[config.mk]
export PLATFORM = ihp-sg13g2
export DESIGN_NAME = input_port
export DESIGN_NICKNAME = d
export VERILOG_FILES = /design/src/rtl/noc_pkg.sv /design/src/rtl/flit_fifo.sv /design/src/rtl/input_port.sv
export SDC_FILE = /design/constraint.sdc
export NUM_CORES = 1
export LEC_CHECK = 0
export BUFFER_PORTS_ARGS = -buffer_cell sg13g2_buf_2
export CORE_MARGIN = 17
export CORE_UTILIZATION = 40
export DETAILED_ROUTE_END_ITERATION = 8
export PLACE_DENSITY = 0.59
export SETUP_SLACK_MARGIN = 0.15
export SLEW_MARGIN = 30
export SYNTH_ARGS = -nofsm -noshare
export SYNTH_HDL_FRONTEND = slang
export SYNTH_HIERARCHICAL = 1
export SYNTH_SLANG_ARGS = --single-unit
[constraint.sdc]
create_clock -name clk -period 3 [get_ports clk]
set_clock_uncertainty 0.15 [all_clocks]
set_input_delay 0.6 -clock clk [delete_from_list [all_inputs] [get_ports clk]]
set_output_delay 0.6 -clock clk [all_outputs]
set_load 0.02 [all_outputs]
[src/rtl/noc_pkg.sv]
// Shared NoC definitions: flit-type codes, field-position helpers, route width and the
// input-port FSM state encoding. The output-port stage imports the same package so that
// both ends decode flit headers the same way.
//
// Flit layout (FLIT_WIDTH bits, MSB first):
//   [W-1:W-2] flit type  (01 HEAD, 00 BODY, 10 TAIL, 11 SINGLE)
//   [W-3:W-4] destination port (meaningful only in HEAD and SINGLE)
//   [W-5:0]   payload
package noc_pkg;

  localparam logic [1:0] FT_BODY   = 2'b00;
  localparam logic [1:0] FT_HEAD   = 2'b01;
  localparam logic [1:0] FT_TAIL   = 2'b10;
  localparam logic [1:0] FT_SINGLE = 2'b11;

  localparam int unsigned ROUTE_WIDTH = 2;
  localparam int unsigned NUM_PORTS   = 4;

  typedef enum logic [0:0] {
    StIdle,
    StActive
  } port_state_e;

  // Bit position of the LSB of the type field for a given flit width.
  function automatic int unsigned type_lsb(input int unsigned flit_width);
    return flit_width - 2;
  endfunction

  // Bit position of the LSB of the destination field for a given flit width.
  function automatic int unsigned dest_lsb(input int unsigned flit_width);
    return flit_width - 4;
  endfunction

  // True for flits that open a packet and carry a route.
  function automatic logic is_head_type(input logic [1:0] ftype);
    return (ftype == FT_HEAD) || (ftype == FT_SINGLE);
  endfunction

  // True for flits that close a packet.
  function automatic logic is_tail_type(input logic [1:0] ftype);
    return (ftype == FT_TAIL) || (ftype == FT_SINGLE);
  endfunction

endpackage

[src/rtl/flit_fifo.sv]
// Small synchronous FIFO for flits with a registered occupancy count.
// The oldest entry is always visible on dout (first-word fall-through); dout is
// meaningless while empty is high.
//
// Ports:
//   clk    clock, rising edge
//   rst    synchronous active-high reset; empties the FIFO
//   push   write din at the tail (ignored when full)
//   din    data to write
//   pop    discard the head entry (ignored when empty)
//   dout   head entry
//   full   count == DEPTH
//   empty  count == 0
module flit_fifo #(
  parameter int unsigned WIDTH = 16,
  parameter int unsigned DEPTH = 4
) (
  input  logic             clk,
  input  logic             rst,
  input  logic             push,
  input  logic [WIDTH-1:0] din,
  input  logic             pop,
  output logic [WIDTH-1:0] dout,
  output logic             full,
  output logic             empty
);

  localparam int unsigned PtrW = (DEPTH > 1) ? $clog2(DEPTH) : 1;
  localparam int unsigned CntW = PtrW + 1;

  logic [WIDTH-1:0] mem_q [DEPTH];
  logic [PtrW-1:0]  wr_ptr_q, wr_ptr_d;
  logic [PtrW-1:0]  rd_ptr_q, rd_ptr_d;
  logic [CntW-1:0]  count_q, count_d;
  logic             do_push, do_pop;

  assign full  = (count_q == CntW'(DEPTH));
  assign empty = (count_q == '0);

  assign do_push = push && !full;
  assign do_pop  = pop && !empty;

  // DEPTH is a power of two, so pointers wrap naturally on overflow.
  always_comb begin
    wr_ptr_d = wr_ptr_q;
    rd_ptr_d = rd_ptr_q;
    count_d  = count_q;
    if (do_push) wr_ptr_d = wr_ptr_q + PtrW'(1);
    if (do_pop)  rd_ptr_d = rd_ptr_q + PtrW'(1);
    case ({do_push, do_pop})
      2'b10:   count_d = count_q + CntW'(1);
      2'b01:   count_d = count_q - CntW'(1);
      default: count_d = count_q;
    endcase
  end

  always_ff @(posedge clk) begin
    if (rst) begin
      wr_ptr_q <= '0;
      rd_ptr_q <= '0;
      count_q  <= '0;
    end else begin
      wr_ptr_q <= wr_ptr_d;
      rd_ptr_q <= rd_ptr_d;
      count_q  <= count_d;
    end
  end

  // Storage needs no reset: entries are only read once count says they are valid.
  always_ff @(posedge clk) begin
    if (do_push) mem_q[wr_ptr_q] <= din;
  end

  assign dout = mem_q[rd_ptr_q];

endmodule

[src/rtl/input_port.sv]
// Router input stage. Buffers flits from one link, computes the route once per packet from
// the head flit, then streams the packet wormhole-style, tagging each flit with a valid bit
// and the 2-bit destination port. Orphan BODY/TAIL flits seen outside a packet are dropped
// and counted.
//
// Ports:
//   clk         clock, rising edge
//   rst         synchronous active-high reset
//   in_valid    upstream flit present
//   in_flit     incoming flit
//   in_ready    FIFO can accept this cycle (depends only on registered count)
//   block_in    per-output-port block, bit i from output port i
//   data_out    {valid, route, flit}; all-zero when not valid
//   drop_count  saturating count of dropped orphan flits
module input_port
  import noc_pkg::*;
#(
  parameter int unsigned FLIT_WIDTH = 16,
  parameter int unsigned DEPTH      = 4
) (
  input  logic                  clk,
  input  logic                  rst,
  input  logic                  in_valid,
  input  logic [FLIT_WIDTH-1:0] in_flit,
  output logic                  in_ready,
  input  logic [NUM_PORTS-1:0]  block_in,
  output logic [FLIT_WIDTH+2:0] data_out,
  output logic [7:0]            drop_count
);

  localparam int unsigned TypeLsb = type_lsb(FLIT_WIDTH);
  localparam int unsigned DestLsb = dest_lsb(FLIT_WIDTH);

  logic [FLIT_WIDTH-1:0]  fifo_head;
  logic                   fifo_full, fifo_empty;
  logic                   fifo_push, fifo_pop;
  logic [1:0]             head_type;
  logic                   out_valid;

  port_state_e            state_q, state_d;
  logic [ROUTE_WIDTH-1:0] route_q, route_d;
  logic [7:0]             drop_q, drop_d;

  assign in_ready  = !fifo_full;
  assign fifo_push = in_valid && in_ready;

  flit_fifo #(
    .WIDTH (FLIT_WIDTH),
    .DEPTH (DEPTH)
  ) u_fifo (
    .clk   (clk),
    .rst   (rst),
    .push  (fifo_push),
    .din   (in_flit),
    .pop   (fifo_pop),
    .dout  (fifo_head),
    .full  (fifo_full),
    .empty (fifo_empty)
  );

  assign head_type = fifo_head[TypeLsb +: 2];

  always_comb begin
    state_d   = state_q;
    route_d   = route_q;
    drop_d    = drop_q;
    fifo_pop  = 1'b0;
    out_valid = 1'b0;
    case (state_q)
      StIdle: begin
        if (!fifo_empty) begin
          if (is_head_type(head_type)) begin
            // Route compute cycle: the head stays in the FIFO and is sent from StActive.
            route_d = fifo_head[DestLsb +: ROUTE_WIDTH];
            state_d = StActive;
          end else begin
            // Orphan BODY/TAIL outside any packet.
            fifo_pop = 1'b1;
            if (drop_q != 8'hFF) drop_d = drop_q + 8'd1;
          end
        end
      end
      StActive: begin
        // A HEAD seen here is just payload; the route is held until the tail leaves.
        out_valid = !fifo_empty;
        if (out_valid && !block_in[route_q]) begin
          fifo_pop = 1'b1;
          if (is_tail_type(head_type)) state_d = StIdle;
        end
      end
      default: state_d = StIdle;
    endcase
  end

  always_ff @(posedge clk) begin
    if (rst) begin
      state_q <= StIdle;
      route_q <= '0;
      drop_q  <= '0;
    end else begin
      state_q <= state_d;
      route_q <= route_d;
      drop_q  <= drop_d;
    end
  end

  assign data_out   = out_valid ? {1'b1, route_q, fifo_head} : '0;
  assign drop_count = drop_q;

endmodule

=== Word-level counts from Yosys, hierarchy flattened ===
Memory sizes are Yosys's and may differ from the RTL's. A register that Yosys moved wholly into a read port is not among the register bits.
Cells that the tools add are included.

* Word-level logic and storage cells: 54
* Bits in registers: 18
* Memory bits (read-only): 0
* Memories kept: 1
* Latch bits: 0
* Input port bits: 23
* Memory bits (writable): 64
* Output and inout bits: 28

* Multiply operators: 0
* Reduce and logical (&&, ||, !) cells: 13
* Multiplexer cells: 18
* Divide/modulo/power cells: 0
* Equality and inequality tests: 7
* Add/subtract/negate cells: 5
* Bitwise operators: 3
* Shift-type cells: 0
* Magnitude comparators: 1

{| class="wikitable"
|+ Memories
! name !! words !! bits a word !! rd ports !! clocked after memory_dff !! wr ports !! RTL line !! text
|-
| u_fifo.mem_q || 4 || 16 || 1 || 1 || 1 || flit_fifo.sv:31 || <nowiki>logic [WIDTH-1:0] mem_q [DEPTH];</nowiki>
|}

{| class="wikitable"
|+ Operators with widths
! operator !! number
|-
| 2-to-1 mux 19 bit || 1
|-
| 2-to-1 mux 1 bit || 11
|-
| adder 8 x 1 -> 8 bit (second input constant) || 1
|-
| inequality test 8 bit (second input constant) || 1
|-
| == test 2 bit (second input constant) || 3
|-
| case mux 3 bit (2 select lines) || 1
|-
| adder 2 x 1 -> 2 bit (second input constant) || 2
|-
| == test 2 x 1 -> 1 bit (second input constant) || 2
|-
| logical AND 1 bit || 4
|-
| 2-to-1 mux 2 bit || 2
|-
| case mux 1 bit (2 select lines) || 2
|-
| AND reduction 4 bit || 1
|-
| adder 3 x 1 -> 3 bit (second input constant) || 1
|-
| == test 3 bit (second input constant) || 1
|-
| logical NOT 1 bit || 3
|-
| logical NOT 3 bit || 1
|-
| less-than comparator 2 x 3 -> 1 bit (second input constant) || 1
|-
| NOT 1 bit || 3
|-
| AND reduction 3 bit || 1
|-
| subtractor 3 x 1 -> 3 bit (second input constant) || 1
|-
| binary-select mux 1 bit (select 2 bit) || 1
|-
| logical OR 1 bit || 2
|-
| nonzero test 2 bit || 1
|}

=== Logic depth before layout (Yosys ltp) ===
Gate-level depths: netlist (run 1).

* Word-level depth: 9
* Depth in mapped cells: 10
* Gate-level depth less buffers: 9

=== By module ===
The synthesis (run 1) kept the hierarchy.

{| class="wikitable"
|+ Modules (own cells, without submodules)
! module !! times used !! sequential area each (um^2) !! cells an instance !! area each (um^2)
|-
| flit_fifo || 1 || 3,576.2 || 211 || 6,023.8
|-
| input_port || 1 || 538.9 || 87 || 1,297.3
|}

=== Worst setup path after synthesis (run 1) ===
Ideal clock, no wire load.

* Kind: flip-flop to flip-flop
* From: reg with a tool-made name
* To: reg u_fifo.count_q[1]
* Arrival time: 1,599 ps
* Setup slack: 1,131 ps
* Setup time: 120 ps
* Required time: 2,730 ps
* Cell stages (with the launch flop): 10
* Cell sequence: dfrbpq_1 > buf_2 > buf_2 > mux4_1 > nor3_2 > a21o_1 > nor2b_1 > and2_1 > a221oi_1 > nor2b_1

{| class="wikitable"
|+ RTL lines
! what !! RTL line !! text
|-
| end signal: assignment || flit_fifo.sv:65 || <nowiki>count_q <= count_d;</nowiki>
|-
| end: declaration || flit_fifo.sv:34 || <nowiki>logic [CntW-1:0] count_q, count_d;</nowiki>
|}

=== Worst setup path in the final report (run 1) ===
* From: reg u_fifo.count_q[1]
* To: out data_out[15]

* Word-level cells in the longest chain between the ends: 4

{| class="wikitable"
|+ RTL lines
! what !! RTL line !! text
|-
| logical NOT 3 bit || flit_fifo.sv:38 || <nowiki>assign empty = (count_q == '0);</nowiki>
|-
| net fifo_empty || input_port.sv:35 || <nowiki>logic fifo_full, fifo_empty;</nowiki>
|-
| logical NOT 1 bit || input_port.sv:85 || <nowiki>out_valid = !fifo_empty;</nowiki>
|-
| 2-to-1 mux 1 bit || input_port.sv:69 || <nowiki>case (state_q)</nowiki>
|-
| 2-to-1 mux 19 bit || input_port.sv:107 || <nowiki>assign data_out = out_valid ? {1'b1, route_q, fifo_head} : '0;</nowiki>
|-
| end: declaration || input_port.sv:27 || <nowiki>output logic [FLIT_WIDTH+2:0] data_out,</nowiki>
|}

The timed path passes the listed nets, and every way through them passes these cells.

==> impl_results.md, run 1 <==
* Status: finished with violations
* Violated checks: max-fanout violations
* # Taps at 0
* Total congestion overflow at 0
* Core Box Area at 0.01784 mm²
* Syn Std Cell Area at 0.007321 mm²
* Area leader, netlist: dfrbpq_1
* Worst flop-to-flop path endpoint: u_fifo/mem_q[2][0]$_DFFE_PP_
* R2r worst-path depth at 7
* Simple-gate share of the synthesized area at 0.1061
* Pwr dens at 344.8 mW/mm²
* Drt initial violations at 103
* Finished Layout Cells at 461
* Hold buffers post-CTS at 0
* CTS tree: done
* Cell row count at 35
* Multi-input gate area at 0.002914 mm²
* Final setup vio count at 0
* Worst relative slew slack at 0.8332
* Worst slew pin tran at 0.4182 ns
* Critical Path RT at 2.25 ns
* Syn avg cell area at 24.57 µm²
* Worst Setup Start Kind: register
* Period utilization at 0.7870
* Ys Warns at 4
* Total setup buffers inserted after CTS at 0
* WL final at 11.70 mm
* Starting Density at 0.4103
* Mapped Cells at 298
* Register area share after synthesis at 0.5621
* DR pass1 iterations at 4
* Die ar. at 0.02866 mm²
* HPWL Detailed at 8.821 mm
* Fmax achieved at 0.4235 GHz
* DRC Markers at 0
* CTS Sinks at 84
* WP data arrival at 1.61 ns
* GRT Util Overall at 0.05894
* First-pass GRT wire length at 18.84 mm
* Detail Route Antenna Nets at 0
* Vias in the first global route at 2793
* Worst Hold Class: register to register
* Reg2reg start: u_fifo/count_q[1]$_SDFFE_PP0P_
* Main combinational cell family by area after synthesis: multiplexers
* Clock Tree Buf Depth at 2
* Max-fanout violation count at 1
* Diode count at 0
* Post_cts resized at 0
* Reg2reg setup slack at 1.00 ns
* RSZ-0062 raised after global routing: false
* Placer Congestion at 0.4790
* Die Wd at 169.3 µm
* Final Hold Viols at 0
* Worst Setup EP: data_out[15]
* CTS root buf: buf_4
* Final min period at 2.361 ns
* I/O Pins at 51
* Max cap viols at 0
* Nets@finish at 474
* DIE HEIGHT at 169.3 µm
* Htree depth at 4
* Crit path max fanout at 8
* WS Path Type: register to primary output
* Clock-pin slew on the worst setup and hold paths at 0.04 ns
* DR WL/cell at 25.38 µm
* Critical Path End Type: primary output
* Post-synth top area share at 0.5621
* P_leak at 617.3 nW
* Register Area at 0.004115 mm²
* Fillers at 1002
* PortBufs at 50
* TritonCTS Buffers at 17
* Largest net degree at the start of global routing at 17
* Post-synthesis xor/xnor area fraction at 0.007931
* Synthesized flop and latch total at 84
* Maximum VDD drop at 2.808 mV
* Start point of the critical path: u_fifo/count_q[1]$_SDFFE_PP0P_
* Post-synthesis mux area share at 0.2597
* Share of cells above drive strength 1 at 0.1887
* Compound-cell area share of the yosys netlist at 0.02429
* Clock Latency Late Sink at 0.33 ns
* Placed insts at 432
* Setup TNS at 0 ns
* Synth unique cells at 34
* Routed vias at 2528
* Primary FF master, synth: dfrbpq_1
* Final Slew Violations at 0
* Syn-to-layout area delta at 19.26%
* Vias per cell at 5.484
* Synth top area cells: dfrbpq_1 56%, mux2_1 14%, mux4_1 8.3%, mux2_2 3.3%, and2_1 2.5%
* Initial antenna violation count at 0
-- routing by layer --
metal | up-vias | routed length (µm) | GRT usage
Metal5 | - | 0 | 0
Metal4 | 0 | 68 | 0
Metal3 | 20 | 5336 | 0.09772
Metal2 | 1124 | 6295 | 0.1429
Metal1 | 1384 | - | -
-- layout by cell type, fill, tap and decap left out, types with 5 or more instances in the layout --
master | Yosys | routed
a21oi_1 | 9 | 9
and2_1 | 20 | 20
buf_1 | 5 | 15
buf_2 | 3 | 52
buf_8 | 3 | 16
dfrbpq_1 | 84 | 84
inv_1 | 10 | 22
mux2_1 | 58 | 58
mux2_2 | 12 | 12
mux4_1 | 16 | 16
nor2_1 | 14 | 14
nor2b_1 | 11 | 11
nor3_1 | 5 | 5
o21ai_1 | 6 | 6
tiehi | 2 | 84
-- flip-flops by register name (all words and copies together) (netlist names), named ones only --
signal and cells:
u_fifo/count_q 3, state_q 1, route_q 2, u_fifo/wr_ptr_q 2
drop_count 8, u_fifo/rd_ptr_q 2, u_fifo/mem_q 64
-- cells in the mapped netlist (4+ instances only) --
library cell	count
mux2_1	58
mux4_1	16
nand3_1	4
and4_1	4
o21ai_1	6
inv_1	10
a21oi_1	9
nor3_1	5
and2_1	20
nor2_1	14
mux2_2	12
nor2b_1	11
buf_1	5
dfrbpq_1	84
-- worst max-delay path: stages, from the launching register on --
cell and delay, ns:
dfrbpq_1 0.21, buf_1 0.13, nor3_1 0.37, nor2_2 0.14, buf_1 0.20, and2_1 0.13, buf_2 0.10
-- layout make-up --
class / instances / share of cell area
Sequential cell: 84 / 0.4713
Multi-Input combinational cell: 187 / 0.3337
Tie cell: 84 / 0.06983
Timing Repair Buffer: 67 / 0.06650
Clock buffer: 17 / 0.04489
Clock inverter: 12 / 0.007481
Inverter: 10 / 0.006234
-- power breakdown --
group | switching [mW] | total [mW] | internal, mW
combinational | 0.113 | 0.333 | 0.221
clock | 0.294 | 0.709 | 0.414
sequential | 0.0957 | 1.97 | 1.87
total | 0.503 | 3.01 | 2.51
-- per-stage QoR --
| step | setup slack [ns] | utilization | hold slack (ns) | cell area, µm² | power [mW] |
|---|---|---|---|---|---|
| after floorplan | 1.131 | - | 0.1485 | 7916 | 2.230 |
| after global placement | 0.8166 | 0.4637 | 0.1583 | 8274 | 2.308 |
| after detailed placement | 0.7447 | 0.4637 | 0.1605 | 8274 | 2.320 |
| after CTS | 0.5982 | 0.4893 | 0.1706 | 8731 | 3.037 |
| after global routing | 0.4525 | 0.4893 | 0.1771 | 8731 | 3.134 |
| final | 0.6389 | 0.4893 | 0.1672 | 8731 | 3.010 |
-- worst min-delay path by stage --
stage	from	to	slack (ns)	cells past startpoint
2_1_floorplan	u_fifo/mem_q[1][0]$_DFFE_PP_	u_fifo/mem_q[1][0]$_DFFE_PP_	0.15	1
4_1_cts	u_fifo/mem_q[1][5]$_DFFE_PP_	u_fifo/mem_q[1][5]$_DFFE_PP_	0.17	1
3_3_place_gp	u_fifo/mem_q[3][5]$_DFFE_PP_	u_fifo/mem_q[3][5]$_DFFE_PP_	0.16	1
6_report	u_fifo/mem_q[1][13]$_DFFE_PP_	u_fifo/mem_q[1][13]$_DFFE_PP_	0.17	1
5_1_grt	u_fifo/mem_q[3][3]$_DFFE_PP_	u_fifo/mem_q[3][3]$_DFFE_PP_	0.18	1
3_5_place_dp	u_fifo/mem_q[0][8]$_DFFE_PP_	u_fifo/mem_q[0][8]$_DFFE_PP_	0.16	1
-- logic make-up after synthesis --
logic type / Yosys count
AOI/OAI and AO/OA: 18
xor gates and xnor gates: 4
buffers and inverters: 25
DFF: 84
muxes: 86
other: 2
and+or+nand+nor: 79
(Power assumes the default switching activity.)
==> inputs of run 2 (changes only) <==
Settings changed: PLACE_DENSITY 0.59 to 0.61.
Clock period 3 ns to 2 ns, I/O delays scaled along.
==> run 2 against run 1 <==
Net effect: the run still ends with max-fanout violations unresolved; critical path depth down 2; sequential cell count unchanged; non-clock buffer count is 8 higher; core utilization is 0.52 points higher; largest cell class unchanged; largest power group unchanged.
==> impl_results.md, run 2 (synthesis results as in run 1) <==
* Status: finished with violations
* Violated checks: max-fanout violations
* Critical Path RT at 1.45 ns
* Worst relative slew slack at 0.8443
* Hold buffers post-CTS at 0
* Initial antenna violation count at 0
* Crit path max fanout at 4
* HPWL Detailed at 8.759 mm
* Pwr dens at 512.0 mW/mm²
* Drt initial violations at 77
* Multi-input gate area at 0.002921 mm²
* Worst Hold Class: input port to register
* Share of cells above drive strength 1 at 0.2004
* Detail Route Antenna Nets at 0
* Clock Latency Late Sink at 0.33 ns
* Clock-pin slew on the worst setup and hold paths at 0.03 ns
* Diode count at 0
* WP data arrival at 1.23 ns
* Core Box Area at 0.01784 mm²
* CTS Sinks at 84
* Fillers at 1008
* Fin worst setup slack at 0.2153 ns
* Worst flop-to-flop path endpoint: u_fifo/mem_q[1][6]$_DFFE_PP_
* Largest Register: u_fifo/mem_q
* CTS tree: done
* Crit-path slowest cell: mux4_1
* DR pass1 iterations at 4
* P_leak at 612.2 nW
* CP Cell Sequence: buf_2 > mux4_1 > and2_1 > buf_2
* Max-fanout violation count at 1
* Gate power share at 0.112
* Vias in the first global route at 2773
* # Taps at 0
* Worst Setup EP: data_out[15]
* Commonest non-fill, non-tap cells in the layout: 84 x tiehi, 83 x dfrbpq_1, 58 x mux2_1
* Max cap viols at 0
* DR WL/cell at 24.90 µm
* Critical Path Max Stage Delay at 0.29 ns
* Cell row count at 35
* Largest net degree at the start of global routing at 17
* Placer Congestion at 0.4853
* Final min period at 1.785 ns
* Fmax achieved at 0.5603 GHz
* I/O Pins at 51
* Setup TNS at 0 ns
* Maximum VDD drop at 2.635 mV
* Final Hold Viols at 0
* Worst slew pin tran at 0.3905 ns
* Worst slack, placed at 0.2235 ns
* Starting Density at 0.4103
* Seq pwr share at 0.653
* Period utilization at 0.8923
* CTS root buf: buf_4
* Total congestion overflow at 0
* DRC Markers at 0
* WS Path Type: register to primary output
* Vias per cell at 5.420
* GRT Util Overall at 0.05786
* First-pass GRT wire length at 18.49 mm
* Net Sw Frac at 0.1665
* Reg2reg setup slack at 0.32 ns
* Most common cell after layout, fill and taps aside: tiehi
* Reg2reg start: u_fifo/count_q[1]$_SDFFE_PP0P_
* Critical Path End Type: primary output
* Psw at 752.2 µW
* Syn-to-layout area delta at 20.52%
* Final Slew Violations at 0
* Pint at 3.765 mW
* DIE HEIGHT at 169.3 µm
* Final setup vio count at 0
* Clock power share at 0.235
* TritonCTS Buffers at 17
* WL final at 11.68 mm
* Clock Tree Buf Depth at 2
* Htree depth at 4
* Routed vias at 2542
* Max FFs per register at 64
* Nets@finish at 482
* Register Area at 0.004117 mm²
* Worst Setup Start Kind: register
* Most common cell on crit path: buf_2
* Die Wd at 169.3 µm
* Layout Utilization at 0.4945
* R2r worst-path depth at 7
* Die ar. at 0.02866 mm²
* RSZ-0062 raised after global routing: true
* PortBufs at 50
[run 2: changes by cell type in the layout (fill, tap and decap cells not counted)]
cell,before,now
buf_4,1,4
buf_2,52,54
buf_1,15,18
dfrbpq_2,0,1
nor3_1,5,4
dfrbpq_1,84,83
nor3_2,3,4
[run 2: stage by stage]
step	power (mW)	std cells	instance area, µm²	hold slack [ns]
after floorplan	3.346	380	7922	0.1485
after global placement	3.462	438	8323	0.1496
after detailed placement	3.481	438	8323	0.1534
after CTS	4.565	469	8814	0.05573
after global routing	4.705	469	8823	0.04442
final	4.517	469	8823	0.06728
[run 2: what timing repair did]
action,4_1_cts,5_1_grt
setup buffers,2,0
gates resized for setup,4,3
endpoints found under the setup margin,19,19
pin swaps,2,0
[run 2: critical path: cells and delay by family, from the launching register on]
family / cells / cell delay, ns
muxes: 1 / 0.29
buffers and inverters: 2 / 0.28
DFF: 1 / 0.25
and+or+nand+nor: 1 / 0.09
[run 2: worst min-delay path by stage]
stage                                   startpoint                        endpoint  slack (ns)  cells after the start
floorplan             u_fifo/mem_q[1][0]$_DFFE_PP_    u_fifo/mem_q[1][0]$_DFFE_PP_        0.15                      1
finish                                         rst  u_fifo/count_q[0]$_SDFFE_PP0P_        0.07                      2
detailed placement  u_fifo/count_q[1]$_SDFFE_PP0P_  u_fifo/count_q[2]$_SDFFE_PP0P_        0.15                      2
global placement    u_fifo/count_q[1]$_SDFFE_PP0P_  u_fifo/count_q[2]$_SDFFE_PP0P_        0.15                      2
CTS                                            rst  u_fifo/count_q[0]$_SDFFE_PP0P_        0.06                      2
global route                                   rst  u_fifo/count_q[0]$_SDFFE_PP0P_        0.04                      2
[run 2: layout make-up]
type	instances	share of cell area
flip-flops and latches	84	0.4666
multi-input cells	187	0.3311
repair buffers	75	0.07526
tie cells	84	0.06909
clock buffers	17	0.04442
clock inverters	12	0.007403
inverters	10	0.006169
[run 2: power by group through the flow]
stage	clock network, mW	logic [mW]	registers [mW]
final	1.06	0.506	2.95
after global routing	1.16	0.557	2.98
after CTS	1.10	0.510	2.96
after detailed placement	0	0.501	2.98
after global placement	0	0.492	2.97
after floorplan	0	0.425	2.92
[run 2: metal layers]
metal   vias to the layer above  routed length (µm)  track usage
Metal1                     1401                   -            -
Metal5                        -                   0            0
Metal2                     1131                6681       0.1478
Metal3                       10                4978      0.09014
Metal4                        0                  19            0
==> inputs of run 3 (changes only) <==
Settings changed: GPL_TIMING_DRIVEN set to 0.
==> run 3 against run 2 <==
Net effect: the flow still finishes with violations (max-fanout violations); via count is 0.43% higher; worst setup slack worse by 0.056 ns; sequential share of layout area is 2.8 points lower; critical path type unchanged; largest cell class unchanged; largest power group unchanged; highest routed layer unchanged.
==> impl_results.md, run 3 (synthesis results as in run 1) <==
* Status: finished with violations
* Violated checks: max-fanout violations
* Worst Setup Start Kind: register
* Vias in the first global route at 2782
* CTS root buf: buf_4
* Final Hold Viols at 0
* Crit path max fanout at 8
* Placer Congestion at 0.4836
* Core Box Area at 0.01784 mm²
* CTS tree: done
* Fillers at 959
* Largest Register: u_fifo/mem_q
* WS Path Type: register to primary output
* HPWL Detailed at 8.701 mm
* PortBufs at 50
* DR WL/cell at 25.14 µm
* Pwr dens at 488.2 mW/mm²
* Metal3 WL at 5.107 mm
* # Taps at 0
* Hold buffers post-CTS at 0
* Most common cell on crit path: buf_16
* Critical Path End Type: primary output
* Diode count at 0
* Worst relative slew slack at 0.9095
* First-pass GRT wire length at 18.85 mm
* Placed instance area at 0.008455 mm²
* Starting Density at 0.4103
* Worst Hold Class: input port to register
* Critical Path Max Stage Delay at 0.20 ns
* Maximum VDD drop at 3.030 mV
* Drt initial violations at 81
* Fin worst setup slack at 0.1592 ns
* I/O Pins at 51
* CP top delay family: buffers and inverters
* Routed Metal2 length at 7.063 mm
* Commonest non-fill, non-tap cells in the layout: 84 x tiehi, 83 x dfrbpq_1, 58 x mux2_1
* Htree depth at 4
* Cell row count at 35
* WL final at 12.19 mm
* DRC Markers at 0
* Finished Layout Cells at 485
* Critical path buffer and inverter count at 6
* Detail Route Antenna Nets at 0
* Final Power at 4.584 mW
* Crit-path slowest cell: dfrbpq_2
* Max cap viols at 0
* Routed vias at 2553
* Final setup vio count at 0
* GRT Util Overall at 0.05998
* TritonCTS Buffers at 17
* CTS Sinks at 84
* Initial antenna violation count at 0
* DR pass1 iterations at 4
* Share of cells above drive strength 1 at 0.2412
* Layout Utilization at 0.5262
* Largest net degree at the start of global routing at 17
* WP data arrival at 1.29 ns
* Die ar. at 0.02866 mm²
* Fmax achieved at 0.5432 GHz
* RSZ-0062 raised after global routing: true
* Critical Path RT at 1.45 ns
* Max-fanout violation count at 1
* Clock Tree Buf Depth at 2
* Placed insts at 441
* Total congestion overflow at 0
* Final min period at 1.841 ns
* Die Wd at 169.3 µm
* Worst slack, placed at -0.4561 ns
* CP Cell Sequence: buf_16 > buf_16 > nor3_2 > nor2_2 > buf_8 > buf_16 > buf_16 > and2_1 > buf_8
* Period utilization at 0.9204
* Clock Latency Late Sink at 0.33 ns
* Syn-to-layout area delta at 28.25%
* Clock-pin slew on the worst setup and hold paths at 0.04 ns
* Most common cell after layout, fill and taps aside: tiehi
* Final instance area at 0.009390 mm²
* Max FFs per register at 64
* Nets@finish at 498
* Metal4 wire len at 20 µm
* Final Slew Violations at 0
* Vias per cell at 5.264
* Worst slew pin tran at 0.2269 ns
* P_leak at 597.4 nW
* DIE HEIGHT at 169.3 µm
==> run 3: cell count changes in the layout (fill, tap and decap cells not counted) <==
cell     change
buf_16       +5
nor2b_2      +1
nor2b_1      -1
and2_2       +3
buf_2        -5
a21o_2       +1
buf_4        +4
buf_1        -2
and2_1       -3
a21o_1       -1
buf_8       +14
==> run 3: cell type report <==
class                           instances  area, µm²  area share
Multi-Input combinational cell        187       2932      0.3123
Buffer                                 15      304.8     0.03246
Clock inverter                         12      65.32    0.006957
Tie cell                               84      609.6     0.06493
Clock buffer                           17      391.9     0.04174
Timing Repair Buffer                   76      914.5     0.09739
Sequential cell                        84       4117      0.4385
Inverter                               10      54.43    0.005797
==> run 3: report_power, final <==
part | internal (mW) | switching (mW) | total (mW)
registers | 2.81 | 0.138 | 2.95
logic | 0.377 | 0.184 | 0.561
clock network | 0.621 | 0.456 | 1.08
==> run 3: per-stage QoR <==
stage / hold WS [ns] / setup TNS, ns
2_1_floorplan: 0.1485 / 0
3_3_place_gp: 0.1579 / -0.5401
3_5_place_dp: 0.1594 / -9.146
4_1_cts: 0.04660 / 0
5_1_grt: 0.03491 / 0
6_report: 0.05614 / 0
==> run 3: final timing paths <==
kind / slack (ns) / end / cells after the start / start
setup / recovery: 0.16 / data_out[9] / 9 / u_fifo/count_q[1]$_SDFFE_PP0P_
hold / removal: 0.06 / register / 2 / rst
hold reg to reg: 0.17 / u_fifo/mem_q[1][5]$_DFFE_PP_ / 1 / u_fifo/mem_q[1][5]$_DFFE_PP_
setup reg to reg: 0.20 / u_fifo/count_q[2]$_SDFFE_PP0P_ / 13 / u_fifo/count_q[1]$_SDFFE_PP0P_
==> run 3: repair_timing <==
action                     4_1_cts  5_1_grt
setup buffers                    8        7
gates resized for setup         33       14
pin swaps                        7        5
setup endpoints to repair       73       40
==> run 3: worst reg2reg max path, stage by stage (launching register included) <==
cell      delay (ns)
dfrbpq_2        0.20
buf_16          0.08
buf_16          0.07
nor3_2          0.13
buf_1           0.11
buf_1           0.13
inv_1           0.07
nand2_1         0.04
o21ai_1         0.09
a21o_2          0.19
nor2b_1         0.08
and2_2          0.14
nor2_1          0.04
nor4_1          0.14
==> run 3: routing by layer <==
layer,track usage,share of wire
Metal2,0.1495,0.58
Metal3,0.09625,0.42
Metal4,0,0.0016
Metal5,0,0
